### src/rtl/lcd_text_driver_if.sv
// Pin and text-source bundle for lcd_text_driver: the LCD parallel bus plus the
// index/char_in lookup into the character generator and the status strobes.
interface lcd_text_driver_if;
    logic [7:0] char_in;
    logic [4:0] index;
    logic       lcd_e;
    logic       lcd_rs;
    logic       lcd_rw;
    logic [7:0] lcd_data;
    logic       init_done;
    logic       frame_done;

    modport master (
        input  char_in,
        output index,
        output lcd_e,
        output lcd_rs,
        output lcd_rw,
        output lcd_data,
        output init_done,
        output frame_done
    );

    modport slave (
        output char_in,
        input  index,
        input  lcd_e,
        input  lcd_rs,
        input  lcd_rw,
        input  lcd_data,
        input  init_done,
        input  frame_done
    );
endinterface

### src/rtl/lcd_text_driver.sv
// HD44780 8-bit parallel driver: power-up wait, four-command init, then an endless
// refresh of two 16-character lines fetched one at a time from a registered text source.
module lcd_text_driver #(
    parameter int unsigned T_PWRUP = 750000,
    parameter int unsigned T_SU    = 2,
    parameter int unsigned T_PW    = 12,
    parameter int unsigned T_HOLD  = 2,
    parameter int unsigned T_CMD   = 2500,
    parameter int unsigned T_CLR   = 100000
) (
    input  logic              clk,
    input  logic              rst,
    lcd_text_driver_if.master bus
);

    typedef enum logic [2:0] {
        S_PWRUP,
        S_FETCH,
        S_SETUP,
        S_PULSE,
        S_HOLD,
        S_WAIT
    } state_t;

    typedef enum logic [2:0] {
        PH_INIT,
        PH_ADDR1,
        PH_LINE1,
        PH_ADDR2,
        PH_LINE2
    } phase_t;

    localparam logic [19:0] CNT_PWRUP = 20'(T_PWRUP);
    localparam logic [19:0] CNT_SU    = 20'(T_SU);
    localparam logic [19:0] CNT_PW    = 20'(T_PW);
    localparam logic [19:0] CNT_HOLD  = 20'(T_HOLD);
    localparam logic [19:0] CNT_CMD   = 20'(T_CMD);
    localparam logic [19:0] CNT_CLR   = 20'(T_CLR);
    localparam logic [19:0] CNT_FETCH = 20'd2;

    localparam logic [7:0] CMD_ADDR1 = 8'h80;
    localparam logic [7:0] CMD_ADDR2 = 8'hC0;
    localparam logic [4:0] LAST_LINE1 = 5'd15;
    localparam logic [4:0] FIRST_LINE2 = 5'd16;
    localparam logic [4:0] LAST_LINE2 = 5'd31;

    function automatic logic [7:0] init_cmd(input logic [1:0] step);
        logic [7:0] cmd;
        case (step)
            2'd0:    cmd = 8'h38;
            2'd1:    cmd = 8'h0C;
            2'd2:    cmd = 8'h06;
            default: cmd = 8'h01;
        endcase
        return cmd;
    endfunction

    state_t      state_q, state_d;
    phase_t      phase_q, phase_d;
    logic [1:0]  init_step_q, init_step_d;
    logic [19:0] cnt_q, cnt_d;
    logic [4:0]  index_q, index_d;
    logic        lcd_e_q, lcd_e_d;
    logic        lcd_rs_q, lcd_rs_d;
    logic [7:0]  lcd_data_q, lcd_data_d;
    logic        init_done_q, init_done_d;
    logic        frame_done_q, frame_done_d;

    logic [19:0] limit;
    logic        expired;

    // The single shared counter runs to a per-state limit; only the clear command waits longer.
    always_comb begin
        limit = CNT_CMD;
        case (state_q)
            S_PWRUP: limit = CNT_PWRUP;
            S_FETCH: limit = CNT_FETCH;
            S_SETUP: limit = CNT_SU;
            S_PULSE: limit = CNT_PW;
            S_HOLD:  limit = CNT_HOLD;
            S_WAIT:  limit = (phase_q == PH_INIT && init_step_q == 2'd3) ? CNT_CLR : CNT_CMD;
            default: limit = CNT_CMD;
        endcase
    end

    assign expired = (cnt_q == limit - 20'd1);

    always_comb begin
        state_d      = state_q;
        phase_d      = phase_q;
        init_step_d  = init_step_q;
        cnt_d        = expired ? 20'd0 : cnt_q + 20'd1;
        index_d      = index_q;
        lcd_e_d      = lcd_e_q;
        lcd_rs_d     = lcd_rs_q;
        lcd_data_d   = lcd_data_q;
        init_done_d  = init_done_q;
        frame_done_d = 1'b0;

        if (expired) begin
            case (state_q)
                S_PWRUP: begin
                    state_d    = S_SETUP;
                    lcd_rs_d   = 1'b0;
                    lcd_data_d = init_cmd(init_step_q);
                end
                // Two cycles give the registered source time to answer the new index.
                S_FETCH: begin
                    state_d    = S_SETUP;
                    lcd_rs_d   = 1'b1;
                    lcd_data_d = bus.char_in;
                end
                S_SETUP: begin
                    state_d = S_PULSE;
                    lcd_e_d = 1'b1;
                end
                S_PULSE: begin
                    state_d = S_HOLD;
                    lcd_e_d = 1'b0;
                end
                S_HOLD: begin
                    state_d = S_WAIT;
                end
                S_WAIT: begin
                    case (phase_q)
                        PH_INIT: begin
                            state_d  = S_SETUP;
                            lcd_rs_d = 1'b0;
                            if (init_step_q == 2'd3) begin
                                phase_d     = PH_ADDR1;
                                init_done_d = 1'b1;
                                lcd_data_d  = CMD_ADDR1;
                            end else begin
                                init_step_d = init_step_q + 2'd1;
                                lcd_data_d  = init_cmd(init_step_q + 2'd1);
                            end
                        end
                        PH_ADDR1: begin
                            phase_d = PH_LINE1;
                            state_d = S_FETCH;
                            index_d = 5'd0;
                        end
                        PH_LINE1: begin
                            if (index_q == LAST_LINE1) begin
                                phase_d    = PH_ADDR2;
                                state_d    = S_SETUP;
                                lcd_rs_d   = 1'b0;
                                lcd_data_d = CMD_ADDR2;
                            end else begin
                                state_d = S_FETCH;
                                index_d = index_q + 5'd1;
                            end
                        end
                        PH_ADDR2: begin
                            phase_d = PH_LINE2;
                            state_d = S_FETCH;
                            index_d = FIRST_LINE2;
                        end
                        PH_LINE2: begin
                            if (index_q == LAST_LINE2) begin
                                phase_d      = PH_ADDR1;
                                state_d      = S_SETUP;
                                lcd_rs_d     = 1'b0;
                                lcd_data_d   = CMD_ADDR1;
                                frame_done_d = 1'b1;
                            end else begin
                                state_d = S_FETCH;
                                index_d = index_q + 5'd1;
                            end
                        end
                        default: begin
                            phase_d = PH_INIT;
                            state_d = S_PWRUP;
                        end
                    endcase
                end
                default: begin
                    state_d = S_PWRUP;
                    lcd_e_d = 1'b0;
                end
            endcase
        end
    end

    always_ff @(posedge clk) begin
        if (!rst) begin
            state_q      <= S_PWRUP;
            phase_q      <= PH_INIT;
            init_step_q  <= 2'd0;
            cnt_q        <= 20'd0;
            index_q      <= 5'd0;
            lcd_e_q      <= 1'b0;
            lcd_rs_q     <= 1'b0;
            lcd_data_q   <= 8'h00;
            init_done_q  <= 1'b0;
            frame_done_q <= 1'b0;
        end else begin
            state_q      <= state_d;
            phase_q      <= phase_d;
            init_step_q  <= init_step_d;
            cnt_q        <= cnt_d;
            index_q      <= index_d;
            lcd_e_q      <= lcd_e_d;
            lcd_rs_q     <= lcd_rs_d;
            lcd_data_q   <= lcd_data_d;
            init_done_q  <= init_done_d;
            frame_done_q <= frame_done_d;
        end
    end

    assign bus.index      = index_q;
    assign bus.lcd_e      = lcd_e_q;
    assign bus.lcd_rs     = lcd_rs_q;
    assign bus.lcd_rw     = 1'b0;
    assign bus.lcd_data   = lcd_data_q;
    assign bus.init_done  = init_done_q;
    assign bus.frame_done = frame_done_q;

endmodule

### src/flat_wrapper.sv
// flat-port wrapper written by rule: the top's interface ports become plain ports
module lcd_text_driver_flat 
#(
    parameter int unsigned T_PWRUP = 750000,
    parameter int unsigned T_SU    = 2,
    parameter int unsigned T_PW    = 12,
    parameter int unsigned T_HOLD  = 2,
    parameter int unsigned T_CMD   = 2500,
    parameter int unsigned T_CLR   = 100000
)
  (clk, rst, bus_char_in, bus_index, bus_lcd_e, bus_lcd_rs, bus_lcd_rw, bus_lcd_data, bus_init_done, bus_frame_done);
  lcd_text_driver_if bus_i ();
  input  logic clk;
  input  logic rst;
  input wire logic [$bits(bus_i.char_in)-1:0] bus_char_in;
  output wire logic [$bits(bus_i.index)-1:0] bus_index;
  output wire logic [$bits(bus_i.lcd_e)-1:0] bus_lcd_e;
  output wire logic [$bits(bus_i.lcd_rs)-1:0] bus_lcd_rs;
  output wire logic [$bits(bus_i.lcd_rw)-1:0] bus_lcd_rw;
  output wire logic [$bits(bus_i.lcd_data)-1:0] bus_lcd_data;
  output wire logic [$bits(bus_i.init_done)-1:0] bus_init_done;
  output wire logic [$bits(bus_i.frame_done)-1:0] bus_frame_done;
  assign bus_i.char_in = bus_char_in;
  assign bus_index = bus_i.index;
  assign bus_lcd_e = bus_i.lcd_e;
  assign bus_lcd_rs = bus_i.lcd_rs;
  assign bus_lcd_rw = bus_i.lcd_rw;
  assign bus_lcd_data = bus_i.lcd_data;
  assign bus_init_done = bus_i.init_done;
  assign bus_frame_done = bus_i.frame_done;
  lcd_text_driver #(.T_PWRUP(T_PWRUP), .T_SU(T_SU), .T_PW(T_PW), .T_HOLD(T_HOLD), .T_CMD(T_CMD), .T_CLR(T_CLR)) u_core (.clk(clk), .rst(rst), .bus(bus_i));
endmodule
### config.mk
export PLATFORM = asap7
export DESIGN_NAME = lcd_text_driver_flat
export DESIGN_NICKNAME = d
export VERILOG_FILES = /design/src/rtl/lcd_text_driver_if.sv /design/src/rtl/lcd_text_driver.sv /design/src/flat_wrapper.sv
export SDC_FILE = /design/constraint.sdc
export NUM_CORES = 1
export LEC_CHECK = 0
export BUFFER_PORTS_ARGS = -buffer_cell BUFx2_ASAP7_75t_R
export CAP_MARGIN = 20
export CORE_ASPECT_RATIO = 1.4
export CORE_MARGIN = 1.5
export CORE_UTILIZATION = 50
export CORNER = BC
export DETAILED_ROUTE_END_ITERATION = 10
export GPL_TIMING_DRIVEN = 1
export PLACE_DENSITY = 0.71
export REMOVE_ABC_BUFFERS = 1
export SLEW_MARGIN = 30
export SYNTH_ARGS = -nofsm -noshare
export SYNTH_HDL_FRONTEND = slang
export SYNTH_SLANG_ARGS = --single-unit
### constraint.sdc
# times in ps, capacitances in fF
create_clock -name clk -period 660 [get_ports clk]
set_input_delay 66 -clock clk [delete_from_list [all_inputs] [get_ports clk]]
set_output_delay 66 -clock clk [all_outputs]
set_load 10 [all_outputs]
After elaboration in Yosys (flattened, before gate mapping)
Cells that the tools add are included.
{ "classes": {"n_addsub": 4, "eq_ne": 25, "muxes": 26, "bitwise_logic": 3, "reduce_logical": 19} }
{ "ops": {"columns": ["cell", "n"], "rows": [
  ["$pmux 20 s4", 1],
  ["$pmux 8 s3", 2],
  ["$pmux 6 s3", 2],
  ["$pmux 3 s5", 2],
  ["$mux 8", 3],
  ["$add 20x1->20 const B", 1],
  ["$eq 20x20->1", 1],
  ["$pmux 5 s4", 1],
  ["$sub 20x1->20 const B", 1],
  ["$mux 17", 1],
  ["$reduce_and 5->1", 3],
  ["$eq 3x2->1 const B", 4],
  ["$pmux 3 s4", 1],
  ["$reduce_and 4->1", 3],
  ["$mux 5", 2],
  ["$eq 3x3->1 const B", 3],
  ["$mux 3", 3],
  ["$eq 2x2->1 const B", 3],
  ["$eq 3x1->1 const B", 2],
  ["$logic_not 3->1", 2],
  ["$ne 2x2->1 const B", 3],
  ["$ne 3x2->1 const B", 2],
  ["$pmux 1 s3", 2],
  ["$reduce_or 2->1", 3],
  ["other kinds (18)", 26]
]} }
{ "word_totals": {"ff_bits": 45, "inputBits": 10, "out_inout_bits": 18, "word_cells": 87} }

Logic depth before layout (Yosys ltp)
Gate-level depths: netlist (run 1).
{ "depth": {"word_depth": 7, "mapped_depth": 11, "depth_no_buf": 7} }

Worst setup path before layout (run 1)
No wires, ideal clock.
{ "synth_path": {"path_type": "register -> register", "from": "register u_core.cnt_q[2]", "to": "register u_core.cnt_q[19]", "setup_ps": 14.9, "t_arrival_ps": 279.7, "required_ps": 645.1, "slack_ps": 365.4, "stages_incl_launch_ff": 9, "n_path_buf": 1, "period_less_slack_ps": 294.6, "path_cell_list": "DFFHQNx1 > OR5x1 > BUFx3 > OR4x1 > OR5x1 > OR3x1 > OR4x1 > XOR2x2 > AND2x4"} }
{ "synth_via": {"elab_chain_cells": 2, "elab_cells_between_ends": 3, "classes_between": "add/sub (1); eq/ne (1); reduce/logical (1)"} }
{ "synth_rtl": {"columns": ["item", "line", "source"], "rows": [
  ["start, declared", "lcd_text_driver.sv:61", "logic [19:0] cnt_q, cnt_d;"],
  ["start signal, assigned", "lcd_text_driver.sv:201", "cnt_q <= cnt_d;"],
  ["branches (longest 2 deep; another with $add 20x1->20)", null, null]
]} }
Parallel ways; which one is timed is not known.
A chain may end at the register's enable or synchronous reset.

Worst setup path in the final report (run 1)
{ "layout_path": {"from": "register u_core.state_q[1]", "to": "register u_core.lcd_rs_q, in the netlist u_core.bus.lcd_rs"} }
{ "layout_via": {"elab_chain_cells": 6, "elab_cells_between_ends": 16, "classes_between": "add/sub (1); eq/ne (9); mux (2); reduce/logical (4)"} }
{ "layout_rtl": {"columns": ["item", "line", "source"], "rows": [
  ["start, declared", "lcd_text_driver.sv:58", "state_t state_q, state_d;"],
  ["start signal, assigned", "lcd_text_driver.sv:198", "state_q <= state_d;"],
  ["$eq 3x1->1, or another cell as far along", "lcd_text_driver.sv:75, lcd_text_driver.sv:101", null],
  ["$reduce_or 3->1 (no line)", null, null],
  ["$pmux 20 s4", "lcd_text_driver.sv:75", "case (state_q)"],
  ["$sub 20x1->20", "lcd_text_driver.sv:86", "assign expired = (cnt_q == limit - 20'd1);"],
  ["$eq 20x20->1", "lcd_text_driver.sv:86", null],
  ["$reduce_and 5->1 (no line)", null, null],
  ["end signal, assigned", "lcd_text_driver.sv:204", "lcd_rs_q <= lcd_rs_d;"],
  ["end, declared", "lcd_text_driver.sv:64", "logic lcd_rs_q, lcd_rs_d;"]
]} }
Parallel ways exist; a longest one is shown, timed or not.

==> metrics.yaml, run 1 <==
logic_synthesis:
  synth-seq-cells: 45
  ys_types: 32
  post-synth-top-count-cell: "DFFHQNx1"
  synthArstFlopShare_pct: 0
  avgSynthCellArea_sq_um: 0.122
  syn_inst: 344
  yosys.area.top_type: "DFFHQNx1"
  ys.flop_type: "DFFHQNx1"
  syn-cell-area_sq_um: 41.8
  yosys-top-cells-area: "DFFHQNx1 31%, AND3x1 5.6%, NAND2x1 5.2%, AND2x2 4.4%, AO21x1 4.4%"
  synth_top_area_share_pct: 31.4
  yosysWarnings: 1
  ys_top_cells_by_count: "45 x DFFHQNx1, 30 x INVx1, 27 x AND3x1"
  seq_area_frac_synth_pct: 31.4
hold_path:
  min-delay-start: "u_core.bus.init_done"
  min_path_cells: 2
  hp-class: "flop to flop"
  hold_end: "u_core.bus.init_done"
sta:
  finalSetupViolCount: 0
  finalCriticalPeriod_ps: 384
  slew_viol_final: 0
  maxSlewHeadroom_pct: 51.6
  tightest_slew_ps: 155
  max_clock_freq_mhz: 2600
  skew_ps: 3.91
  hold_ws_ps: 47.3
  hold_violations: 0
  fin_crit_sh_pct: 58.2
  fin_setup_tns_ps: 0
  grt_setup_unrepaired: "false"
critical_path:
  critPathLaunchType: "flop"
  arrival_ps: 427
  r2r-start: "u_core.state_q[1]"
  critPathCaptureType: "flop"
  r2r_end: "u_core.bus.lcd_rs"
  path_max_fanout: 27
  crit_type: "flop to flop"
  regToRegSetupSlack_ps: 276
  required_ps: 703
  rr_worst_depth: 7
drt:
  via_count: 3137
  via_per_inst: 7.28
  drc_errors: 0
  wl_m2_microns: 289
  dr.pass1.iters: 2
  wire_per_inst_microns: 1.89
  ant_nets: 0
  drt_wl_total_microns: 813
  routed-wl-m3_microns: 445
  wl_m4_microns: 55
  drtIter0Drc: 122
power:
  switching_power_uw: 42.7
  p_int_uw: 125
  switching_share_pct: 25.4
  p_total_uw: 168
  combPwrFrac_pct: 8.4
  p_leak_uw: 0.0281
  power.clock.fraction_pct: 28.6
  power_density_mw_per_mm2: 3760
  ir_drop_mv: 1.13
  seqPwrFrac_pct: 63.0
status:
  status: "finished clean"
final_layout:
  nNetsFinal: 363
  finalCoreUtilization_pct: 55.4
  fillers: 456
  syn2layout_area_growth_pct: 6.90
  diodes: 0
  instances_no_fill: 431
  layout-drive-gt1-share_pct: 28.3
grt:
  grt_start_max_net_pins: 41
  gr-total-overflow: 0
  grt_usage_pct: 6.70
  grt_pass1_wl_microns: 1320
  grt_pass1_vias: 2883
floorplanning:
  die_x_microns: 10.7
  rows: 39
  pin_count: 28
  die-height_microns: 13.8
  die_area_sq_um: 148
  initial_core_util_pct: 51.8
  core_area_sq_um: 80.7
clocking:
  cts_buffers: 5
  postCtsSetupBuffers: 0
  htree_levels: 2
  cts_root_buf: "BUFx2"
  cts.path.max_buffers: 2
  clk_pin_slew_ps: 28
  cts_sinks: 45
  hold_buffers: 0
  clk_latency_ps: 41
  cts_tree: "done"
  post_cts_resized: 0
placement:
  dp_hpwl_microns: 605
  routabilityCongestion: 0.548
  io_buffers: 26
  place_inst: 424
run:
  cap_violations: 0
==> how the worst max path moves through the flow <==
stage	startpoint	end	slack, ps	cells after the start
floorplan	u_core.state_q[1]	u_core.bus.lcd_rs	311	7
global placement	u_core.state_q[1]	u_core.bus.lcd_rs	283	7
detailed placement	u_core.state_q[1]	u_core.bus.lcd_rs	277	7
CTS	u_core.state_q[1]	u_core.bus.lcd_rs	282	7
global route	u_core.state_q[1]	u_core.bus.lcd_rs	265	7
finish	u_core.state_q[1]	u_core.bus.lcd_rs	276	7
==> placed cells by master (no fill, tap or decap), drive strengths merged, types with 7 or more instances in the layout <==
cell     n
OAI21   11
XOR2     7
NAND2   25
DFFHQN  45
NOR2     7
INV     30
OA21    15
OR3     21
AND2    22
BUF     33
AND5    15
AND3    27
AO21    21
AO32     7
OA211    9
AND4    11
OR4     10
==> per-stage QoR <==
stage / area, sq um / setup WS (ps)
global placement: 44.2 / 283
detailed placement: 44.2 / 277
floorplan: 40.0 / 311
global route: 44.7 / 265
finish: 44.7 / 276
CTS: 44.7 / 282
==> worst max-delay path: stages (launching register included) <==
cell and delay [ps]:
DFFHQNx1 79, INVx1 24, OR4x1 55, OA21x2 26, XOR2x2 28, AND4x1 79
NAND3x1 40, AO33x2 42
==> area by class of cell <==
class,instances,area [sq um],share of cell area (%)
repair buffers,26,1.90,4.24
well taps,78,2.27,5.09
inverters,30,1.31,2.93
multi-input cells,244,25.5,57.1
flip-flops and latches,45,13.1,29.3
clock buffers,7,0.554,1.24
tie cells,1,0.0437,0.0978
==> kinds of logic (layout without fill, tap and decap cells) <==
| family | Yosys count | after routing | synth area share, % |
|---|---|---|---|
| AND/OR/NAND/NOR | 149 | 149 | 33.9 |
| AO/OA/AOI/OAI | 83 | 83 | 22.5 |
| buffers and inverters | 54 | 63 | 7.53 |
| flip-flops | 45 | 45 | 31.4 |
| XOR/XNOR | 12 | 12 | 4.60 |
| other | 1 | 1 | 0.105 |
==> power by group through the flow <==
stage,logic [uW],clock network [uW],registers [uW]
after global routing,14.7,52.2,106
after detailed placement,14.0,0,110
after CTS,14.0,49.4,106
after global placement,14.0,0,110
final,14.1,48.1,106
after floorplan,10.4,0,110
==> flip-flops by register name, summed over array words and instances (netlist names) <==
register / flops
u_core.bus.lcd_data: 8
u_core.phase_q: 3
u_core.bus.lcd_rs: 1
u_core.bus.frame_done: 1
u_core.bus.index: 5
u_core.state_q: 3
u_core.bus.lcd_e: 1
u_core.bus.init_done: 1
u_core.cnt_q: 20
u_core.init_step_q: 2
==> layer usage <==
layer / part of all wire, % / global-route usage [%]
M5: 2.7 / 2.10
M6: 0 / 0
M7: 0 / 0
M3: 55 / 15.2
M2: 36 / 13.3
M4: 6.8 / 1.61
(Power assumes the default switching activity.)
==> inputs of run 2 (changes only) <==
ABC_AREA = 1   (was unset)
PLACE_DENSITY = 0.7   (was 0.71)
clock period = 380 ps   (was 660 ps; I/O delays follow)
==> metrics.yaml, run 2 <==
floorplanning:
  die_area_sq_um: 168  # +13%
  initial_core_util_pct: 50.8  # -0.96 points
  rows: 43  # +10%
  core_area_sq_um: 97.2  # +20%
  die_x_microns: 11.4  # +6.3%
  pin_count: 28  # unchanged
  die-height_microns: 14.8  # +6.8%
critical_path:
  crit_type: "flop to flop"
  arrival_ps: 351  # -76 ps
  critPathCaptureType: "flop"
  path_max_fanout: 11  # -59%
  critPathLaunchType: "flop"
  required_ps: 414  # -289 ps
  regToRegSetupSlack_ps: 63  # -213 ps
placement:
  io_buffers: 26  # unchanged
  routabilityCongestion: 0.548  # about the same
  dp_hpwl_microns: 695  # +15%
clocking:
  cts_tree: "done"
  cts_root_buf: "BUFx4"
  cts.path.max_buffers: 2  # unchanged
  postCtsSetupBuffers: 0  # unchanged
  cts_buffers: 5  # unchanged
  hold_buffers: 0  # unchanged
  post_cts_resized: 0  # unchanged
  htree_levels: 2  # unchanged
  clk_pin_slew_ps: 20  # -8 ps
  clk_latency_ps: 45  # +4 ps
  cts_sinks: 45  # unchanged
power:
  seqPwrFrac_pct: 59.9  # -3.1 points
  ir_drop_mv: 2.24  # +98%
  power.clock.fraction_pct: 34.5  # +5.9 points
  combPwrFrac_pct: 5.6  # -2.8 points
  power_density_mw_per_mm2: 5620  # +50%
  switching_power_uw: 72.6  # +70%
  p_leak_uw: 0.0325  # +16%
  p_int_uw: 227  # +81%
  switching_share_pct: 24.3  # -1.2 points
final_layout:
  largest-register: "u_core.cnt_q"
  layout_commonest_cell: "INVx1"
  nNetsFinal: 440  # +21%
  largest_reg_flops: 20  # unchanged
  syn2layout_area_growth_pct: 7.64
  diodes: 0  # unchanged
  layout-drive-gt1-share_pct: 23.7  # -4.7 points
  finalCoreUtilization_pct: 54.7  # -0.65 points
  final_cell_mix: "56 x INVx1, 54 x NOR2x1, 45 x DFFHQNx1"
drt:
  via_per_inst: 6.15  # -16%
  drt_wl_total_microns: 850  # +4.6%
  ant_nets: 0  # unchanged
  drtIter0Drc: 92  # -25%
  drc_errors: 0  # unchanged
  wire_per_inst_microns: 1.64  # -13%
  via_count: 3177  # +1.3%
  dr.pass1.iters: 4  # +2
logic_synthesis:
  synth_top_area_share_pct: 26.6  # -4.8 points
  syn-cell-area_sq_um: 49.4  # +18%
  post-synth-top-count-cell: "INVx1"
  synthArstFlopShare_pct: 0  # unchanged
  seq_area_frac_synth_pct: 26.6  # -4.8 points
  ys_top_cells_by_count: "56 x INVx1, 54 x NOR2x1, 45 x DFFHQNx1"
  synth-seq-cells: 45  # unchanged
  syn_inst: 409  # +19%
  yosys-top-cells-area: "DFFHQNx1 27%, NOR2x1 9.6%, NAND3x1 8.4%, NAND2x1 6.7%, AOI21x1 5.9%"
  ys_types: 36  # +13%
  avgSynthCellArea_sq_um: 0.121  # -0.65%
  ys.flop_type: "DFFHQNx1"
  yosysWarnings: 1  # unchanged
  yosys.area.top_type: "DFFHQNx1"
hold_path:
  hp-class: "input port to flop"
grt:
  grt_pass1_wl_microns: 1410  # +7.4%
  grt_start_max_net_pins: 24  # -41%
  grt_pass1_vias: 3108  # +7.8%
  gr-total-overflow: 0  # unchanged
  grt_usage_pct: 6.38  # -0.32 points
sta:
  tightest_slew_ps: 130  # -24.8 ps
  fin_setup_tns_ps: 0  # unchanged
  fin_crit_sh_pct: 83.5  # +25 points
  slew_viol_final: 0  # unchanged
  skew_ps: 3.91  # -0.00184 ps
  hold_violations: 0  # unchanged
  grt_setup_unrepaired: "false"
  finalSetupViolCount: 0  # unchanged
  max_clock_freq_mhz: 3150  # +21%
  finalCriticalPeriod_ps: 317  # -66.6 ps
  maxSlewHeadroom_pct: 59.4  # +7.7 points
run:
  cap_violations: 0  # unchanged
status:
  status: "finished clean"
==> run 2: changes by cell type after synthesis, sizes merged, moves of 12 or more <==
cell and delta:
AND3 -12, AND5 -14, AOI21 +19, INV +34, NAND2 +15, NAND3 +22, NOR2 +59, OR3 -20
==> run 2: per-layer routing <==
| metal | global-route usage [%] | part of all wire [%] | wire length [microns] |
|---|---|---|---|
| M7 | 0 | 0 | 0 |
| M3 | 15.1 | 57 | 481 |
| M6 | 0 | 0 | 0 |
| M4 | 1.34 | 3.9 | 33 |
| M5 | 1.99 | 3.2 | 27 |
| M2 | 12.1 | 36 | 309 |
==> run 2: critical path, cell delays in order (launching register included) <==
cell and delay [ps]:
DFFHQNx1 64, INVx3 21, NOR2x2 14, NAND2x1 27, OAI21x1 18, NAND2x1 19, NOR2x1 13, OAI21x1 16
NOR3x2 16, INVx4 15, NAND2x2 31, BUFx3 34, NOR3x1 10
==> run 2: power by group through the flow <==
stage               registers (uW)  clock network [uW]  logic (uW)
detailed placement             186                   0        16.7
global placement               186                   0        16.7
global route                   179                 109        17.5
finish                         179                 103        16.7
floorplan                      186                   0        11.7
CTS                            179                 105        16.8
==> run 2: area by class of cell <==
| cell class | count | area (sq um) |
|---|---|---|
| clock buffers | 7 | 0.700 |
| well taps | 86 | 2.51 |
| flip-flops and latches | 45 | 13.1 |
| multi-input cells | 284 | 31.6 |
| fillers | 563 | 44.0 |
| tie cells | 1 | 0.0437 |
| clock inverters | 1 | 0.0729 |
| inverters | 64 | 2.99 |
| repair buffers | 29 | 2.16 |
==> run 2: final timing paths <==
path              cells after the start                      to              startpoint
setup / recovery                     12         u_core.cnt_q[6]       u_core.state_q[1]
hold / removal                        3       u_core.phase_q[1]                     rst
setup reg to reg                     12         u_core.cnt_q[6]       u_core.state_q[1]
hold reg to reg                       2  u_core.bus.lcd_data[5]  u_core.bus.lcd_data[5]
==> run 2: cells by family (layout without fill, tap and decap cells) <==
group                  after synthesis  after routing  synth area share, %
AND/OR/NAND/NOR                    191            191                 42.4
AO/OA/AOI/OAI                       84             84                 18.6
buffers and inverters               79            101                 9.41
flip-flops                          45             45                 26.6
XOR/XNOR                             9              9                 2.92
other                                1              1               0.0885
==> run 2: stage by stage <==
| stage | cells | hold WS (ps) | setup slack, ps | area (sq um) | total power, uW |
|---|---|---|---|---|---|
| floorplan | 394 | 37.1 | 55.5 | 47.7 | 198 |
| global placement | 509 | 45.1 | 68.5 | 52.4 | 203 |
| detailed placement | 509 | 45.5 | 65.7 | 52.4 | 203 |
| CTS | 517 | 24.5 | 63.6 | 53.2 | 301 |
| global route | 517 | 25.4 | 49.5 | 53.2 | 305 |
| finish | 517 | 24.4 | 62.7 | 53.2 | 299 |
==> inputs of run 3 (changes only) <==
PLACE_DENSITY = 0.73   (was 0.7)
clock period = 275 ps   (was 380 ps; I/O delays follow)
==> metrics.yaml, run 3 (same netlist as run 2, synthesis figures left out) <==
floorplanning:
  initial_core_util_pct: 50.8  # unchanged
  pin_count: 28  # unchanged
  die-height_microns: 14.8  # unchanged
  core_area_sq_um: 97.2  # unchanged
  die_x_microns: 11.4  # unchanged
  rows: 43  # unchanged
  die_area_sq_um: 168  # unchanged
placement:
  routabilityCongestion: 0.542  # -1.0%
  pre_cts_slack_ps: -3.69  # -69.4 ps
  dp_hpwl_microns: 712  # +2.5%
  io_buffers: 26  # unchanged
drt:
  drtIter0Drc: 54  # -41%
  drc_errors: 0  # unchanged
  drt_wl_total_microns: 865  # +1.8%
  via_count: 3308  # +4.1%
  wire_per_inst_microns: 1.60  # -2.4%
  routed-wl-m3_microns: 497  # +3.3%
  wl_m2_microns: 321  # +3.9%
  ant_nets: 0  # unchanged
  dr.pass1.iters: 4  # unchanged
  wl_m4_microns: 33  # unchanged
  via_per_inst: 6.14  # -0.13%
power:
  power_density_mw_per_mm2: 7470  # +33%
  p_leak_uw: 0.0358  # +10%
  p_total_uw: 414  # +38%
  ir_drop_mv: 2.83  # +26%
run:
  cap_violations: 0  # unchanged
grt:
  grt_start_max_net_pins: 22  # -8.3%
  gr-total-overflow: 0  # unchanged
  grt_usage_pct: 6.42  # +0.040 points
  grt_pass1_wl_microns: 1440  # +1.6%
  grt_pass1_vias: 3161  # +1.7%
final_layout:
  syn2layout_area_growth_pct: 12.1
  fillers: 545  # -3.2%
  ff_latch_area_sq_um: 13.2  # +0.22%
  diodes: 0  # unchanged
  final_cell_mix: "56 x INVx1, 53 x NOR2x1, 43 x DFFHQNx1"
  largest_reg_flops: 20  # unchanged
  largest-register: "u_core.cnt_q"
  layout-drive-gt1-share_pct: 28.3  # +4.6 points
  layout_commonest_cell: "INVx1"
  nNetsFinal: 462  # +5.0%
  multi_input_area_sq_um: 31.7  # +0.37%
critical_path:
  rr_worst_depth: 11  # -1
  path_buf_inv: 2  # -1
  critPathCaptureType: "flop"
  crit_top_cell: "NOR2x1"
  max_stage_delay_ps: 56  # -8 ps
  critPathSlowestCell: "DFFHQNx2"
  critPathLaunchType: "flop"
  r2r-start: "u_core.state_q[1]"
  crit_start: "u_core.state_q[1]"
  required_ps: 307  # -107 ps
  critical_path.cell_chain: "BUFx3, AND3x4, NAND2x1, NOR2x1, NOR2x1, NOR2x1, NAND2x1, NOR3x2, BUFx6f, AO21x1, AOI21x1"
  endpoint: "u_core.bus.lcd_data[5]"
  path_depth: 11  # -1
  path_max_fanout: 21  # +10
  arrival_ps: 300  # -51 ps
  cp_top_family: "simple AND/OR/NAND/NOR gates"
  crit_type: "flop to flop"
  regToRegSetupSlack_ps: 6  # -56 ps
  r2r_end: "u_core.bus.lcd_data[5]"
clocking:
  cts_root_buf: "BUFx4"
  cts_sinks: 45  # unchanged
  cts_buffers: 5  # unchanged
  htree_levels: 2  # unchanged
  clk_latency_ps: 43  # -2 ps
  cts.path.max_buffers: 2  # unchanged
  hold_buffers: 0  # unchanged
  clk_pin_slew_ps: 20  # about the same
  cts_tree: "done"
sta:
  maxSlewHeadroom_pct: 76.5  # +17 points
  hold_ws_ps: 14.9  # -9.54 ps
  tightest_slew_ps: 75.4  # -54.6 ps
  max_clock_freq_mhz: 3720  # +18%
  slew_viol_final: 0  # unchanged
  finalSetupViolCount: 0  # unchanged
  fin_crit_sh_pct: 97.7  # +14 points
  skew_ps: 2.61  # -1.30 ps
  worst_slack_ps: 6.35  # -56.4 ps
  hold_violations: 0  # unchanged
  finalCriticalPeriod_ps: 269  # -48.6 ps
status:
  status: "finished clean"
hold_path:
  hp-class: "input port to flop"
-- run 3: cell types whose count changed in the layout (fill, tap and decap cells not counted), sizes merged --
cell  previous run  this run
BUF             36        58
-- run 3: how the worst min path moves through the flow --
stage	to	start	depth (start not counted)
after floorplan	u_core.phase_q[0]	rst	2
after global placement	u_core.bus.lcd_data[0]	u_core.bus.lcd_data[0]	2
after detailed placement	u_core.bus.lcd_data[4]	u_core.bus.lcd_data[4]	2
after CTS	u_core.phase_q[2]	rst	3
after global routing	u_core.phase_q[2]	rst	3
final	u_core.phase_q[2]	rst	3
-- run 3: per-stage QoR --
stage               std cells  TNS (ps)  instance area [sq um]  utilization [%]
finish                    539         0                   55.4             57.0
CTS                       536         0                   55.0             56.6
floorplan                 394      -622                   47.7                -
global placement          528         0                   54.2             55.8
global route              539    -0.244                   55.4             57.0
detailed placement        528     -7.38                   54.2             55.8
-- run 3: repair_timing --
action / 4_1_cts / 5_1_grt
setup buffers: 0 / 3
resized for setup: 1 / 4
pin swaps: 0 / 0
endpoints found under the setup margin: 2 / 23
-- run 3: where the power goes --
group	switching [uW]	internal [uW]	total [uW]
Sequential	1.36	246	248
Clock	83.3	59.1	142
Combinational	15.4	8.43	23.9
Total	100	314	414
-- run 3: per-layer routing --
layer | up-vias | global-route usage [%] | share of wire (%)
M7 | - | 0 | 0
M6 | 0 | 0 | 0
M5 | 0 | 1.35 | 1.4
M4 | 18 | 1.41 | 3.8
M3 | 85 | 15.7 | 57
M2 | 1803 | 12.2 | 37
M1 | 1402 | - | -
-- run 3: area by class of cell --
type | count | share of cell area [%]
multi-input cells | 284 | 57.2
flip-flops and latches | 45 | 23.7
repair buffers | 51 | 7.63
inverters | 64 | 5.39
well taps | 86 | 4.53
clock buffers | 7 | 1.26
clock inverters | 1 | 0.132
tie cells | 1 | 0.0789
-- run 3: worst min-delay path: stages --
cell     delay [ps]
BUFx2            26
OAI21x1           9
NOR2x1            7
